===== src/rtl/video_pkg.sv =====
// Shared raster definitions: pixel source encodings, sequencer states, counter widths
// and the standard timing sets used to parametrise video_timing_ctrl.
package video_pkg;

  localparam int H_CNT_W = 11;
  localparam int V_CNT_W = 10;

  typedef enum logic [1:0] {
    SRC_TESTCARD = 2'd0,
    SRC_OSD      = 2'd1,
    SRC_PASSTHRU = 2'd2,
    SRC_BLACK    = 2'd3
  } src_sel_e;

  typedef enum logic {
    ST_IDLE = 1'b0,
    ST_RUN  = 1'b1
  } vt_state_e;

  typedef struct packed {
    int unsigned h_total;
    int unsigned h_sync;
    int unsigned h_de_start;
    int unsigned h_de_end;
    int unsigned v_total;
    int unsigned v_sync;
    int unsigned v_de_start;
    int unsigned v_de_end;
  } timing_t;

  localparam timing_t TIMING_800X600 = '{
    h_total: 1056, h_sync: 128, h_de_start: 216, h_de_end: 1016,
    v_total: 628,  v_sync: 4,   v_de_start: 27,  v_de_end: 627
  };

  localparam timing_t TIMING_640X480 = '{
    h_total: 800, h_sync: 96, h_de_start: 144, h_de_end: 784,
    v_total: 525, v_sync: 2,  v_de_start: 35,  v_de_end: 515
  };

  // Sync must finish before the active window opens, and the whole line must fit the counter.
  function automatic logic timing_ok(input int unsigned total, input int unsigned sync,
                                     input int unsigned de_start, input int unsigned de_end,
                                     input int unsigned width);
    return (sync < de_start) && (de_start < de_end) && (de_end <= total) &&
           (total <= (32'd1 << width));
  endfunction

endpackage


===== src/rtl/raster_counter.sv =====
// Wrap-around counter 0..TOTAL-1 with synchronous clear and a carry pulse on wrap.
// o_next exposes the value the counter will hold after the coming edge.
module raster_counter #(
  parameter int          WIDTH = 11,
  parameter int unsigned TOTAL = 1056
) (
  input  logic             vga_clk,
  input  logic             reset,
  input  logic             i_clear,
  input  logic             i_inc,
  output logic [WIDTH-1:0] o_count,
  output logic [WIDTH-1:0] o_next,
  output logic             o_wrap
);

  localparam logic [WIDTH-1:0] L_LAST = WIDTH'(TOTAL - 1);

  logic [WIDTH-1:0] r_count;
  logic [WIDTH-1:0] w_next;
  logic             w_at_last;

  assign w_at_last = (r_count == L_LAST);

  // NOTE: default assignment first so every path drives w_next and no latch is inferred.
  always_comb begin
    w_next = r_count;
    if (i_clear) begin
      w_next = '0;
    end else if (i_inc) begin
      w_next = w_at_last ? '0 : r_count + WIDTH'(1);
    end
  end

  // NOTE: state registers use non-blocking assignment so all flops update from pre-edge values.
  always_ff @(posedge vga_clk) begin
    if (reset) begin
      r_count <= '0;
    end else begin
      r_count <= w_next;
    end
  end

  assign o_count = r_count;
  assign o_next  = w_next;
  assign o_wrap  = i_inc && !i_clear && w_at_last;

endmodule


===== src/rtl/video_timing_ctrl.sv =====
// Raster sequencer: H/V counters, registered syncs/data-enables aligned with the counts,
// and per-frame capture of the debug word and pixel source select.
module video_timing_ctrl
  import video_pkg::*;
#(
  parameter int unsigned H_TOTAL    = TIMING_800X600.h_total,
  parameter int unsigned H_SYNC     = TIMING_800X600.h_sync,
  parameter int unsigned H_DE_START = TIMING_800X600.h_de_start,
  parameter int unsigned H_DE_END   = TIMING_800X600.h_de_end,
  parameter int unsigned V_TOTAL    = TIMING_800X600.v_total,
  parameter int unsigned V_SYNC     = TIMING_800X600.v_sync,
  parameter int unsigned V_DE_START = TIMING_800X600.v_de_start,
  parameter int unsigned V_DE_END   = TIMING_800X600.v_de_end,
  parameter logic        HS_POL     = 1'b1,
  parameter logic        VS_POL     = 1'b1
) (
  input  logic        vga_clk,
  input  logic        reset,
  input  logic        enable,
  input  logic [63:0] dbg_in,
  input  logic [1:0]  src_sel_in,
  output logic [10:0] x_cnt,
  output logic [9:0]  y_cnt,
  output logic        hsync,
  output logic        vsync,
  output logic        hsync_de,
  output logic        vsync_de,
  output logic        de,
  output logic        frame_start,
  output logic [63:0] dbg,
  output logic [1:0]  src_sel,
  output logic        sel_ack
);

  if (!timing_ok(H_TOTAL, H_SYNC, H_DE_START, H_DE_END, H_CNT_W)) begin : g_bad_h_timing
    $error("video_timing_ctrl: inconsistent horizontal timing parameters");
  end
  if (!timing_ok(V_TOTAL, V_SYNC, V_DE_START, V_DE_END, V_CNT_W)) begin : g_bad_v_timing
    $error("video_timing_ctrl: inconsistent vertical timing parameters");
  end

  localparam logic [H_CNT_W-1:0] L_H_SYNC     = H_CNT_W'(H_SYNC);
  localparam logic [H_CNT_W-1:0] L_H_DE_START = H_CNT_W'(H_DE_START);
  localparam logic [H_CNT_W-1:0] L_H_DE_END   = H_CNT_W'(H_DE_END);
  localparam logic [V_CNT_W-1:0] L_V_SYNC     = V_CNT_W'(V_SYNC);
  localparam logic [V_CNT_W-1:0] L_V_DE_START = V_CNT_W'(V_DE_START);
  localparam logic [V_CNT_W-1:0] L_V_DE_END   = V_CNT_W'(V_DE_END);

  vt_state_e          r_state;
  vt_state_e          w_state_next;
  logic               w_cnt_inc;
  logic               w_cnt_clr;
  logic               w_run_next;
  logic               w_h_wrap;
  logic               w_v_wrap;
  logic               w_fs_next;
  logic               w_hde_next;
  logic               w_vde_next;
  logic [H_CNT_W-1:0] w_x_next;
  logic [V_CNT_W-1:0] w_y_next;

  logic               r_hsync;
  logic               r_vsync;
  logic               r_hsync_de;
  logic               r_vsync_de;
  logic               r_de;
  logic               r_frame_start;
  logic [63:0]        r_dbg;
  src_sel_e           r_src_sel;
  logic               r_sel_ack;

  always_ff @(posedge vga_clk) begin
    if (reset) begin
      r_state <= ST_IDLE;
    end else begin
      r_state <= w_state_next;
    end
  end

  // Dropping enable clears the counters on the very next edge, even mid-line.
  always_comb begin
    w_state_next = r_state;
    w_cnt_inc    = 1'b0;
    w_cnt_clr    = 1'b0;
    unique case (r_state)
      ST_IDLE: begin
        if (enable) w_state_next = ST_RUN;
        else        w_cnt_clr    = 1'b1;
      end
      ST_RUN: begin
        if (enable) begin
          w_cnt_inc = 1'b1;
        end else begin
          w_state_next = ST_IDLE;
          w_cnt_clr    = 1'b1;
        end
      end
      default: begin
        w_state_next = ST_IDLE;
        w_cnt_clr    = 1'b1;
      end
    endcase
  end

  raster_counter #(.WIDTH(H_CNT_W), .TOTAL(H_TOTAL)) u_h_cnt (
    .vga_clk (vga_clk),
    .reset   (reset),
    .i_clear (w_cnt_clr),
    .i_inc   (w_cnt_inc),
    .o_count (x_cnt),
    .o_next  (w_x_next),
    .o_wrap  (w_h_wrap)
  );

  raster_counter #(.WIDTH(V_CNT_W), .TOTAL(V_TOTAL)) u_v_cnt (
    .vga_clk (vga_clk),
    .reset   (reset),
    .i_clear (w_cnt_clr),
    .i_inc   (w_h_wrap),
    .o_count (y_cnt),
    .o_next  (w_y_next),
    .o_wrap  (w_v_wrap)
  );

  // Next position is (0,0) while running either on a frame wrap or on the IDLE->RUN step.
  assign w_run_next = (w_state_next == ST_RUN);
  assign w_fs_next  = ((r_state == ST_IDLE) && enable) || w_v_wrap;
  assign w_hde_next = w_run_next && (w_x_next >= L_H_DE_START) && (w_x_next < L_H_DE_END);
  assign w_vde_next = w_run_next && (w_y_next >= L_V_DE_START) && (w_y_next < L_V_DE_END);

  always_ff @(posedge vga_clk) begin
    if (reset) begin
      r_hsync       <= ~HS_POL;
      r_vsync       <= ~VS_POL;
      r_hsync_de    <= 1'b0;
      r_vsync_de    <= 1'b0;
      r_de          <= 1'b0;
      r_frame_start <= 1'b0;
      r_dbg         <= '0;
      r_src_sel     <= SRC_TESTCARD;
      r_sel_ack     <= 1'b0;
    end else begin
      r_hsync       <= (w_run_next && (w_x_next < L_H_SYNC)) ? HS_POL : ~HS_POL;
      r_vsync       <= (w_run_next && (w_y_next < L_V_SYNC)) ? VS_POL : ~VS_POL;
      r_hsync_de    <= w_hde_next;
      r_vsync_de    <= w_vde_next;
      r_de          <= w_hde_next && w_vde_next;
      r_frame_start <= w_fs_next;
      r_sel_ack     <= 1'b0;
      if (w_fs_next) begin
        r_dbg     <= dbg_in;
        r_src_sel <= src_sel_e'(src_sel_in);
        r_sel_ack <= (src_sel_e'(src_sel_in) != r_src_sel);
      end
    end
  end

  assign hsync       = r_hsync;
  assign vsync       = r_vsync;
  assign hsync_de    = r_hsync_de;
  assign vsync_de    = r_vsync_de;
  assign de          = r_de;
  assign frame_start = r_frame_start;
  assign dbg         = r_dbg;
  assign src_sel     = r_src_sel;
  assign sel_ack     = r_sel_ack;

endmodule


===== config.mk =====
export PLATFORM = asap7
export DESIGN_NAME = video_timing_ctrl
export DESIGN_NICKNAME = d
export VERILOG_FILES = /design/src/rtl/video_pkg.sv /design/src/rtl/raster_counter.sv /design/src/rtl/video_timing_ctrl.sv
export SDC_FILE = /design/constraint.sdc
export NUM_CORES = 1
export LEC_CHECK = 0
export BUFFER_PORTS_ARGS = -buffer_cell BUFx2_ASAP7_75t_R
export CORE_ASPECT_RATIO = 1.4
export CORE_UTILIZATION = 45
export CORNER = TC
export DETAILED_ROUTE_END_ITERATION = 7
export PLACE_DENSITY = 0.76
export SLEW_MARGIN = 20
export SYNTH_ARGS = -nofsm -noshare
export SYNTH_HDL_FRONTEND = slang
export SYNTH_HIERARCHICAL = 1
export SYNTH_MINIMUM_KEEP_SIZE = 0
export SYNTH_SLANG_ARGS = --single-unit

===== constraint.sdc =====
# times in ps, capacitances in fF
create_clock -name vga_clk -period 440 [get_ports vga_clk]
set_clock_uncertainty 15 [all_clocks]
set_input_delay 44 -clock vga_clk [delete_from_list [all_inputs] [get_ports vga_clk]]
set_output_delay 44 -clock vga_clk [all_outputs]
set_load 1 [all_outputs]

-- Word level (Yosys, flattened, before mapping)
Cells that the tools add are included.
W data, S select, Z words.
- input bits: 69
- flip-flop bits (word level): 95
- word-level logic and storage cells: 49
- output and inout port bits: 94
- eq/ne operators: 3
- multiplexer cells: 10
- magnitude comparators: 6
- reduce and logical (&&, ||, !) cells: 14
- bitwise operators: 2
- add/subtract/negate cells: 2
- operators with widths (kind ; number):
    $mux W11 ; 3
    $mux W10 ; 3
    $logic_and A1 B1 Y1 ; 12
    $add A11 B1 Y11 const B ; 1
    $eq A11 B11 Y1 const B ; 1
    $ge A11 B8 Y1 const B ; 1
    $lt A11 B10 Y1 const B ; 1
    $lt A11 B8 Y1 const B ; 1
    $add A10 B1 Y10 const B ; 1
    $eq A10 B10 Y1 const B ; 1
    $ge A10 B5 Y1 const B ; 1
    $lt A10 B10 Y1 const B ; 1
    $lt A10 B3 Y1 const B ; 1
    $mux W1 ; 4
    $ne A2 B2 Y1 ; 1
    $not A1 Y1 ; 2
    $reduce_or A2 Y1 ; 1
    $logic_or A1 B1 Y1 ; 1

-- Depth between registers and ports, before layout
Gate-level depths: netlist (run 1).
- depth after elaboration: 10
- gate-level depth with buffers: 16
- gate-level depth less buffers: 13

-- Cells and area by module
Netlist (run 1), hierarchy kept.
- modules (own cells, without submodules) (module ; seq. area each (um2) ; cells an instance ; area each (um2) ; times used):
    video_timing_ctrl ; 21.578 ; 334 ; 43.565 ; 1
    raster_counter (u_h_cnt) ; 3.208 ; 82 ; 9.623 ; 1
    raster_counter (u_v_cnt) ; 2.916 ; 76 ; 9.040 ; 1

-- Worst setup path after synthesis (run 1)
Ideal clock, no wire load.
- path type: reg2reg
- start point: register r_state
- end point: register r_dbg[28] (netlist: dbg[28])
- path buffers: 3
- clock period less this slack: 477.8 ps
- data required time: 404.9 ps
- setup time: 20.1 ps
- path slack: -37.8 ps
- cell stages (with the launch flop): 15
- arrival time: 442.6 ps
- cell sequence: DFFHQNx1 -> NOR2x1 -> INVx1 -> OR5x1 -> BUFx3 -> OR3x1 -> INVx1 -> INVx1 -> OR4x2 -> OR3x1 -> INVx1 -> AO21x1 -> BUFx3 -> BUFx3 -> OA211x2
- word-level cells in the longest chain between the ends: 6
- elaborated cells on any way between the ends: 8
- ends and longest elaborated chain (element ; line ; RTL):
    start, declared ; video_timing_ctrl.sv:49 ; vt_state_e r_state;
    start signal, assigned ; video_timing_ctrl.sv:76 ; r_state <= w_state_next;
    $mux W1 ; video_timing_ctrl.sv:85 ; unique case (r_state)
    named net w_cnt_inc ; video_timing_ctrl.sv:51 ; logic w_cnt_inc;
    $logic_and A1 B1 Y1 (2 in series) ; raster_counter.sv:45 ; assign o_wrap = i_inc && !i_clear && w_at_last;
    named net w_h_wrap ; video_timing_ctrl.sv:54 ; logic w_h_wrap;
    $logic_and A1 B1 Y1 (2 in series) ; raster_counter.sv:45 ;
    named net w_v_wrap ; video_timing_ctrl.sv:55 ; logic w_v_wrap;
    $logic_or A1 B1 Y1 ; video_timing_ctrl.sv:127 ; assign w_fs_next = ((r_state == ST_IDLE) && enable) || w_v_wrap;
    end signal, assigned ; video_timing_ctrl.sv:151 ; r_dbg <= dbg_in;
    end, declared ; video_timing_ctrl.sv:68 ; logic [63:0] r_dbg;
The timed path passes the listed nets, and every way through them passes these cells.
A chain may end at the register's enable or synchronous reset.

-- Worst setup path in the final report (run 1)
- start point: register r_state
- end point: register r_dbg[6] (netlist: dbg[6])
The elaborated chain is that of the path after synthesis.

==> impl_metrics.yaml, run 1 <==
place:
  gp_congestion: 0.5536
  place_ws_ps: -1.412
  hpwlAfterDp_um: 1033
  placed_area_um2: 77.52
  portBuffers: 162
critical_path:
  cp-start-kind: "flip-flop"
  r2r_start: "r_state"
  worstSetupEndpointType: "flip-flop"
  cp_max_fo: 10
  r2r_setup_slack_ps: 5
  cp_data_required_time_ps: 486
  startpoint: "r_state"
  path_class: "reg -> reg"
  cp.arrival_ps: 480
final_layout:
  nFillCells: 715
  syn2layout_area_growth_pct: 30.93
  drive_above_1_share_pct: 60.24
  n_antenna_cell: 0
  fin_area_um2: 81.15
  fin_nets: 743
power:
  p_per_area_mw_per_mm2: 6546
  vdd_drop_max_uv: 4460
  power_leakage_nw: 79.16
timing:
  finalMaxSlewViolations: 0
  max-slew-margin-rel_pct: 67.88
  period_minus_slack_ps: 434.5
  final.setup.tns_ps: 0
  setup_viol: 0
  max_freq_mhz: 2301
  finalWorstSetupSlack_ps: 5.492
  tightest_slew_ps: 102.8
  hold_slack_ps: 2.709
  finalHoldViolCount: 0
  fin_crit_sh_pct: 98.75
  rsz0062_at_grt: "yes"
grt:
  grt_overflow: 0
  grt_pass1_wl_um: 2052
  track_usage_pct: 8.338
  grt_pass1_vias: 4670
  grt_max_degree: 51
clocking:
  cts-root-buf: "BUFx4"
  clock_latency_ps: 65
  cts_tree: "done"
  clkTransAtPathRegs_ps: 28
  cts_max_level: 3
  numCtsBuffers: 9
  clk_path_buf_depth: 2
  cts.sinks: 95
worst_hold_path:
  hp-class: "in -> reg"
  hp-start: "dbg_in[35]"
floorplanning:
  die_x_um: 11.92
  die_height_um: 15.89
  fp.coreArea_um2: 136.1
  dieArea_um2: 189.3
  num_rows: 51
  start_util_pct: 45.55
  ioPinCount: 163
detailed_routing:
  wl_per_cell_um: 1.762
  num_vias: 4849
  wirelength_um: 1376
  first_pass_iters: 3
  drt-initial-drc-count: 180
  vias_per_cell: 6.209
  ant_nets: 0
  route.detailed.drc: 0
synthesis:
  netlist_instances: 490
  syn-cell-area_um2: 61.98
  synth_area_per_cell_um2: 0.1265
  ys_warn_count: 34
  synth_nets: 559
run:
  drv_cap: 0
run_status:
  status: "finished, final reports clean"
[worst max-delay path, cell delays in order (launching register included)]
cell	delay (ps)
DFFHQNx1	62
NOR2x1	21
INVx2	10
OR5x1	50
OR3x1	34
INVx2	13
INVx3	12
OR4x2	48
OR3x1	33
INVx2	11
AOI21x1	14
BUFx6f	25
BUFx6f	21
OR2x2	24
OA211x2	35
[state kept, by name, summed over array words and instances, names as in the netlist]
register and count:
u_h_cnt/o_count 11, dbg 64, u_v_cnt/o_count 10, vsync_de 1, vsync 1, r_state 1, de 1, sel_ack 1
hsync 1, frame_start 1, src_sel 2, hsync_de 1
[cell usage in the layout, fill, tap and decap left out, types with 8 or more instances in the layout]
cell and n:
INVx1 102, AND3x1 14, DFFHQNx1 95, BUFx3 25, NOR2x1 9, OR2x2 69, XNOR2x2 10, OA211x2 66
BUFx2 163, AND2x2 24, OR3x1 12, BUFx6f 8, BUFx4 9
[final timing paths]
path | to | depth (start not counted)
worst min-delay path | dbg[35] | 3
worst min register to register | dbg[58] | 2
worst max register to register | dbg[6] | 14
worst max-delay path | dbg[6] | 14
[power breakdown]
group	switching, W	leakage, nW	internal, W	total, W
registers	0.00000412	21.3	0.000270	0.000274
clock network	0.0000902	2.68	0.0000784	0.000169
logic	0.0000370	55.1	0.0000518	0.0000888
[final cells by class]
cell class,instances,area (um2),share of cell area [%]
well taps,102,2.974,3.665
clock inverters,4,0.5832,0.7186
clock buffers,12,1.677,2.066
multi-input cells,260,27.13,33.44
inverters,109,4.884,6.019
repair buffers,199,16.20,19.96
flip-flops and latches,95,27.70,34.14
[routing by layer]
| metal | global-route usage, % | vias to the layer above | routed length, um |
|---|---|---|---|
| M1 | - | 1943 | - |
| M2 | 17.31 | 2522 | 496 |
| M3 | 16.68 | 300 | 646 |
| M4 | 3.295 | 84 | 149 |
| M5 | 3.506 | 0 | 84 |
| M6 | 0 | 0 | 0 |
| M7 | 0 | - | 0 |
[metrics by stage]
step	cells	total power (W)	utilization [%]
3_5_place_dp	756	0.0003688	56.97
4_1_cts	773	0.0005293	58.68
2_1_floorplan	490	0.0003372	-
5_1_grt	781	0.0005454	59.64
6_report	781	0.0005312	59.64
3_3_place_gp	756	0.0003679	56.97
[timing repair]
item / 4_1_cts / 5_1_grt
resized for setup: 0 / 15
hold buffers: 1 / 0
endpoints found under the setup margin: 0 / 65
endpoints found under the hold margin: 1 / 0
setup buffers: 0 / 2
Note: power is estimated with default switching activity, not from simulation.
==> inputs of run 2 (changes only) <==
--- a/config.mk
+++ b/config.mk
@@ -11,6 +11,7 @@
 export CORNER = TC
 export DETAILED_ROUTE_END_ITERATION = 7
 export PLACE_DENSITY = 0.76
+export SETUP_SLACK_MARGIN = 30.0
 export SLEW_MARGIN = 20
 export SYNTH_ARGS = -nofsm -noshare
 export SYNTH_HDL_FRONTEND = slang
==> run 2 against run 1 <==
Final area increased by 0.88%; non-clock buffer count is 8 higher; clock-buffer cell count shrank 2; register-to-register slack about the same; maximum frequency increased by 0.28%; core utilization increased by 0.53 points; cell count increased by 0.90%.
==> impl_metrics.yaml, run 2 (synthesized netlist as in run 1, its figures left out) <==
place:
  portBuffers: 162
  placed_area_um2: 77.11
  gp_congestion: 0.5387
  place_ws_ps: -6.264
  hpwlAfterDp_um: 1073
  dp.cells: 756
final_layout:
  largest_reg_flops: 64
  drive_above_1_share_pct: 60.64
  final_cells: 788
  final_common_cell: "BUFx2"
  fin_nets: 751
  syn2layout_area_growth_pct: 32.09
  n_antenna_cell: 0
  final_cell_mix: "BUFx2, INVx1, DFFHQNx1, OR2x2, OA211x2"
  fin_util_pct: 60.16
  fin_area_um2: 81.87
clocking:
  cts-root-buf: "BUFx4"
  cts_max_level: 3
  cts_tree: "done"
  clock_latency_ps: 65
  cts.sinks: 95
  clkTransAtPathRegs_ps: 31
  numCtsBuffers: 9
  clk_path_buf_depth: 2
critical_path:
  worstPathBufferInverterCount: 5
  cp.arrival_ps: 481
  cp_data_required_time_ps: 488
  r2r_setup_slack_ps: 7
  cp_slowest_cell: "DFFHQNx1"
  r2r_end: "dbg[22]"
  cp_max_fo: 8
  path_class: "reg -> reg"
  critPathMaxStageDelay_ps: 58
  worstSetupEndpointType: "flip-flop"
  cp-start-kind: "flip-flop"
  cp_cell_sequence: "OR2x2, OR5x1, OR3x1, INVx2, INVx3, OR4x2, OR3x1, INVx2, AOI21x1, BUFx6f, BUFx4f, OR2x2, OA211x2"
  cp_top_family: "simple AND/OR/NAND/NOR gates"
  r2r_start: "u_h_cnt/o_count[0]"
  rr_worst_depth: 13
timing:
  finalHoldViolCount: 0
  period_minus_slack_ps: 433.3
  tightest_slew_ps: 126.9
  max_freq_mhz: 2308
  fin_crit_sh_pct: 98.47
  rsz0062_at_grt: "yes"
  finalWorstSetupSlack_ps: 6.723
  max-slew-margin-rel_pct: 60.35
  setup_viol: 0
  finalMaxSlewViolations: 0
grt:
  grt_overflow: 0
  track_usage_pct: 8.687
  grt_pass1_wl_um: 2123
  grt_pass1_vias: 4775
  grt_max_degree: 45
power:
  power_leakage_nw: 80.58
  vdd_drop_max_uv: 2605
  p_per_area_mw_per_mm2: 6363
  finalPower_w: 0.0005209
detailed_routing:
  num_vias: 4912
  wirelength_um: 1424
  drt-initial-drc-count: 101
  vias_per_cell: 6.234
  first_pass_iters: 4
  wl_m2_um: 520
  m4_length_um: 130
  wl_m3_um: 681
  route.detailed.drc: 0
  ant_nets: 0
  wl_per_cell_um: 1.807
worst_hold_path:
  min_to: "dbg[17]"
  hp-class: "in -> reg"
  hold_depth: 3
  hp-start: "dbg_in[17]"
floorplanning:
  die_x_um: 11.92
  fp.coreArea_um2: 136.1
  dieArea_um2: 189.3
  ioPinCount: 163
  die_height_um: 15.89
  start_util_pct: 45.55
  num_rows: 51
run:
  drv_cap: 0
run_status:
  status: "finished, final reports clean"
==> run 2: worst max path at each step <==
stage                       start       to  slack (ps)  cells after the start
2_1_floorplan             r_state   dbg[0]         -20                     15
3_3_place_gp               enable       de        -0.7                     14
3_5_place_dp               enable  dbg[24]          -6                     15
4_1_cts                   r_state  dbg[31]           4                     13
5_1_grt        u_h_cnt/o_count[0]  dbg[59]          -5                     13
6_report       u_h_cnt/o_count[0]  dbg[22]           7                     13
==> run 2: per-stage QoR <==
step	hold slack, ps	setup TNS, ps
after global routing	8.312	-130.3
after CTS	1.487	0
after detailed placement	59.60	-225.3
final	13.68	0
after floorplan	28.71	-1028
after global placement	58.71	-0.7269
==> run 2: tightest hold or removal path, cell delays in order <==
cell     delay [ps]
BUFx2            15
OR2x2            21
OA211x2          32
==> run 2: area by class of cell <==
type	instances	area, um2
multi-input cells	260	27.25
well taps	102	2.974
clock inverters	5	0.6853
flip-flops and latches	95	27.70
inverters	109	4.884
fillers	724	54.21
clock buffers	10	1.356
repair buffers	207	17.01
==> run 2: power by group <==
group	leakage, nW	total (W)	switching [W]	internal, W
Combinational	56.9	0.0000905	0.0000377	0.0000527
Clock	2.35	0.000157	0.0000903	0.0000662
Sequential	21.3	0.000274	0.00000414	0.000270
==> run 2: repair_timing <==
action,4_1_cts,5_1_grt
hold buffers,1,2
resized for setup,2,25
endpoints found under the setup margin,69,70
endpoints found under the hold margin,2,2
gates cloned,0,6
setup buffers,3,5
pin swaps,4,13
==> run 2: routing by layer <==
| metal | global-route usage [%] | part of all wire, % | vias to the layer above |
|---|---|---|---|
| M1 | - | - | 1960 |
| M2 | 17.89 | 37 | 2550 |
| M3 | 17.68 | 48 | 308 |
| M4 | 2.623 | 9.1 | 94 |
| M5 | 4.207 | 6.4 | 0 |
| M6 | 0 | 0 | 0 |
| M7 | 0 | 0 | - |
==> inputs of run 3 (changes only) <==
--- a/config.mk
+++ b/config.mk
@@ -10,7 +10,7 @@
 export CORE_UTILIZATION = 45
 export CORNER = TC
 export DETAILED_ROUTE_END_ITERATION = 7
-export PLACE_DENSITY = 0.76
+export PLACE_DENSITY = 0.81
 export SETUP_SLACK_MARGIN = 30.0
 export SLEW_MARGIN = 20
 export SYNTH_ARGS = -nofsm -noshare
==> run 3 against run 2 <==
Core utilization decreased by 1.1 points; global-route usage decreased by 0.13 points; clock-buffer cell count increased by 2; final area decreased by 1.8%; wire length decreased by 2.4%; non-clock buffer count decreased by 5; die area unchanged; critical path type unchanged.
==> impl_metrics.yaml, run 3 (synthesized netlist as in run 1, its figures left out) <==
run_status:
  status: "finished, final reports clean"
clocking:
  cts_max_level: 3
  clk_path_buf_depth: 2
  cts.sinks: 95
  numCtsBuffers: 9
  cts_tree: "done"
  cts-root-buf: "BUFx4"
  clock_latency_ps: 65
  clkTransAtPathRegs_ps: 27
critical_path:
  worstSetupEndpointType: "flip-flop"
  cp_max_fo: 9
  r2r_end: "dbg[42]"
  rr_worst_depth: 14
  cp_data_required_time_ps: 486
  r2r_setup_slack_ps: 5
  r2r_start: "r_state"
  endpoint: "dbg[42]"
  cp-start-kind: "flip-flop"
  path_class: "reg -> reg"
  startpoint: "r_state"
  cp.arrival_ps: 481
grt:
  grt_overflow: 0
  grt_pass1_vias: 4652
  grt_pass1_wl_um: 2105
  grt_max_degree: 38
  track_usage_pct: 8.555
timing:
  period_minus_slack_ps: 435.5
  max_freq_mhz: 2296
  setup_viol: 0
  tightest_slew_ps: 112.1
  finalHoldViolCount: 0
  rsz0062_at_grt: "yes"
  finalMaxSlewViolations: 0
  max-slew-margin-rel_pct: 64.96
  fin_crit_sh_pct: 98.97
  hold_slack_ps: 5.362
floorplanning:
  dieArea_um2: 189.3
  ioPinCount: 163
  die_x_um: 11.92
  num_rows: 51
  fp.coreArea_um2: 136.1
  die_height_um: 15.89
  start_util_pct: 45.55
detailed_routing:
  vias_per_cell: 6.160
  num_vias: 4823
  wl_m2_um: 463
  ant_nets: 0
  route.detailed.drc: 0
  first_pass_iters: 4
  wl_per_cell_um: 1.775
  wl_m3_um: 685
  wirelength_um: 1390
  drt-initial-drc-count: 120
  m4_length_um: 159
final_layout:
  drive_above_1_share_pct: 60.35
  syn2layout_area_growth_pct: 29.76
  n_antenna_cell: 0
  final_cell_mix: "BUFx2, INVx1, DFFHQNx1, OR2x2, OA211x2"
  fin_area_um2: 80.42
  largest_reg_flops: 64
  fin_nets: 746
  final_common_cell: "BUFx2"
power:
  power_leakage_nw: 78.22
  swShare_pct: 24.48
  power_switching_w: 0.0001269
  p_int_w: 0.0003915
  vdd_drop_max_uv: 3396
  power_frac_comb_pct: 16.8
  pwr-share-seq_pct: 52.8
  pwr-share-clk_pct: 30.4
  p_per_area_mw_per_mm2: 6447
place:
  placed_area_um2: 76.91
  portBuffers: 162
  gp_congestion: 0.5557
  hpwlAfterDp_um: 1067
run:
  drv_cap: 0
worst_hold_path:
  hp-class: "in -> reg"
==> run 3: stage by stage <==
step	worst slack, ps	cells	total power (W)	utilization [%]	setup TNS [ps]
after floorplan	-19.77	490	0.0003372	-	-1028
after detailed placement	-6.488	753	0.0003675	56.52	-98.68
after CTS	8.301	773	0.0005177	58.29	0
after global routing	-5.856	783	0.0005322	59.10	-204.0
final	4.537	783	0.0005185	59.10	0
after global placement	-0.7026	753	0.0003660	56.52	-4.493
==> run 3: worst min-delay path by stage <==
stage                        from            endpoint  slack, ps  cells past startpoint
2_1_floorplan               reset  u_h_cnt/o_count[3]         29                      1
3_3_place_gp   u_v_cnt/o_count[8]  u_v_cnt/o_count[8]         60                      2
3_5_place_dp   u_v_cnt/o_count[8]  u_v_cnt/o_count[8]         59                      2
4_1_cts                    enable             r_state          2                      3
5_1_grt                dbg_in[35]             dbg[35]          1                      3
6_report               dbg_in[35]             dbg[35]          5                      3
==> run 3: power groups by stage <==
stage	Sequential (W)	Clock, W	Combinational, W
after floorplan	0.000284	0	0.0000530
after global placement	0.000285	0	0.0000815
after detailed placement	0.000285	0	0.0000828
after CTS	0.000274	0.000159	0.0000843
after global routing	0.000275	0.000166	0.0000914
final	0.000274	0.000157	0.0000872
==> run 3: layer usage <==
metal | part of all wire [%] | track usage [%] | up-vias
M7 | 0 | 0 | -
M6 | 0 | 0 | 0
M5 | 5.9 | 3.484 | 0
M4 | 11 | 3.230 | 99
M3 | 49 | 17.20 | 308
M2 | 33 | 17.91 | 2468
M1 | - | - | 1948
==> run 3: layout make-up <==
class / instances / area, um2
Timing Repair Buffer: 202 / 15.86
Fill cell: 695 / 55.65
Clock inverter: 3 / 0.2770
Clock buffer: 12 / 1.589
Multi-Input combinational cell: 260 / 27.13
Inverter: 109 / 4.884
Tap cell: 102 / 2.974
Sequential cell: 95 / 27.70
==> run 3: timing repair <==
item,4_1_cts,5_1_grt
pin swaps,8,4
endpoints found under the setup margin,69,70
cloned,0,6
setup buffers,4,3
hold endpoints to repair,3,1
hold buffers,1,1
resized for setup,3,10
==> run 3: critical path: stages, from the launching register on <==
cell	delay, ps
DFFHQNx1	62
NOR2x1	22
INVx2	10
OR5x1	49
OR3x1	34
INVx2	13
INVx3	11
OR4x2	49
OR3x1	34
INVx2	11
AOI21x1	11
BUFx6f	24
BUFx3	26
OR2x2	24
OA211x2	34
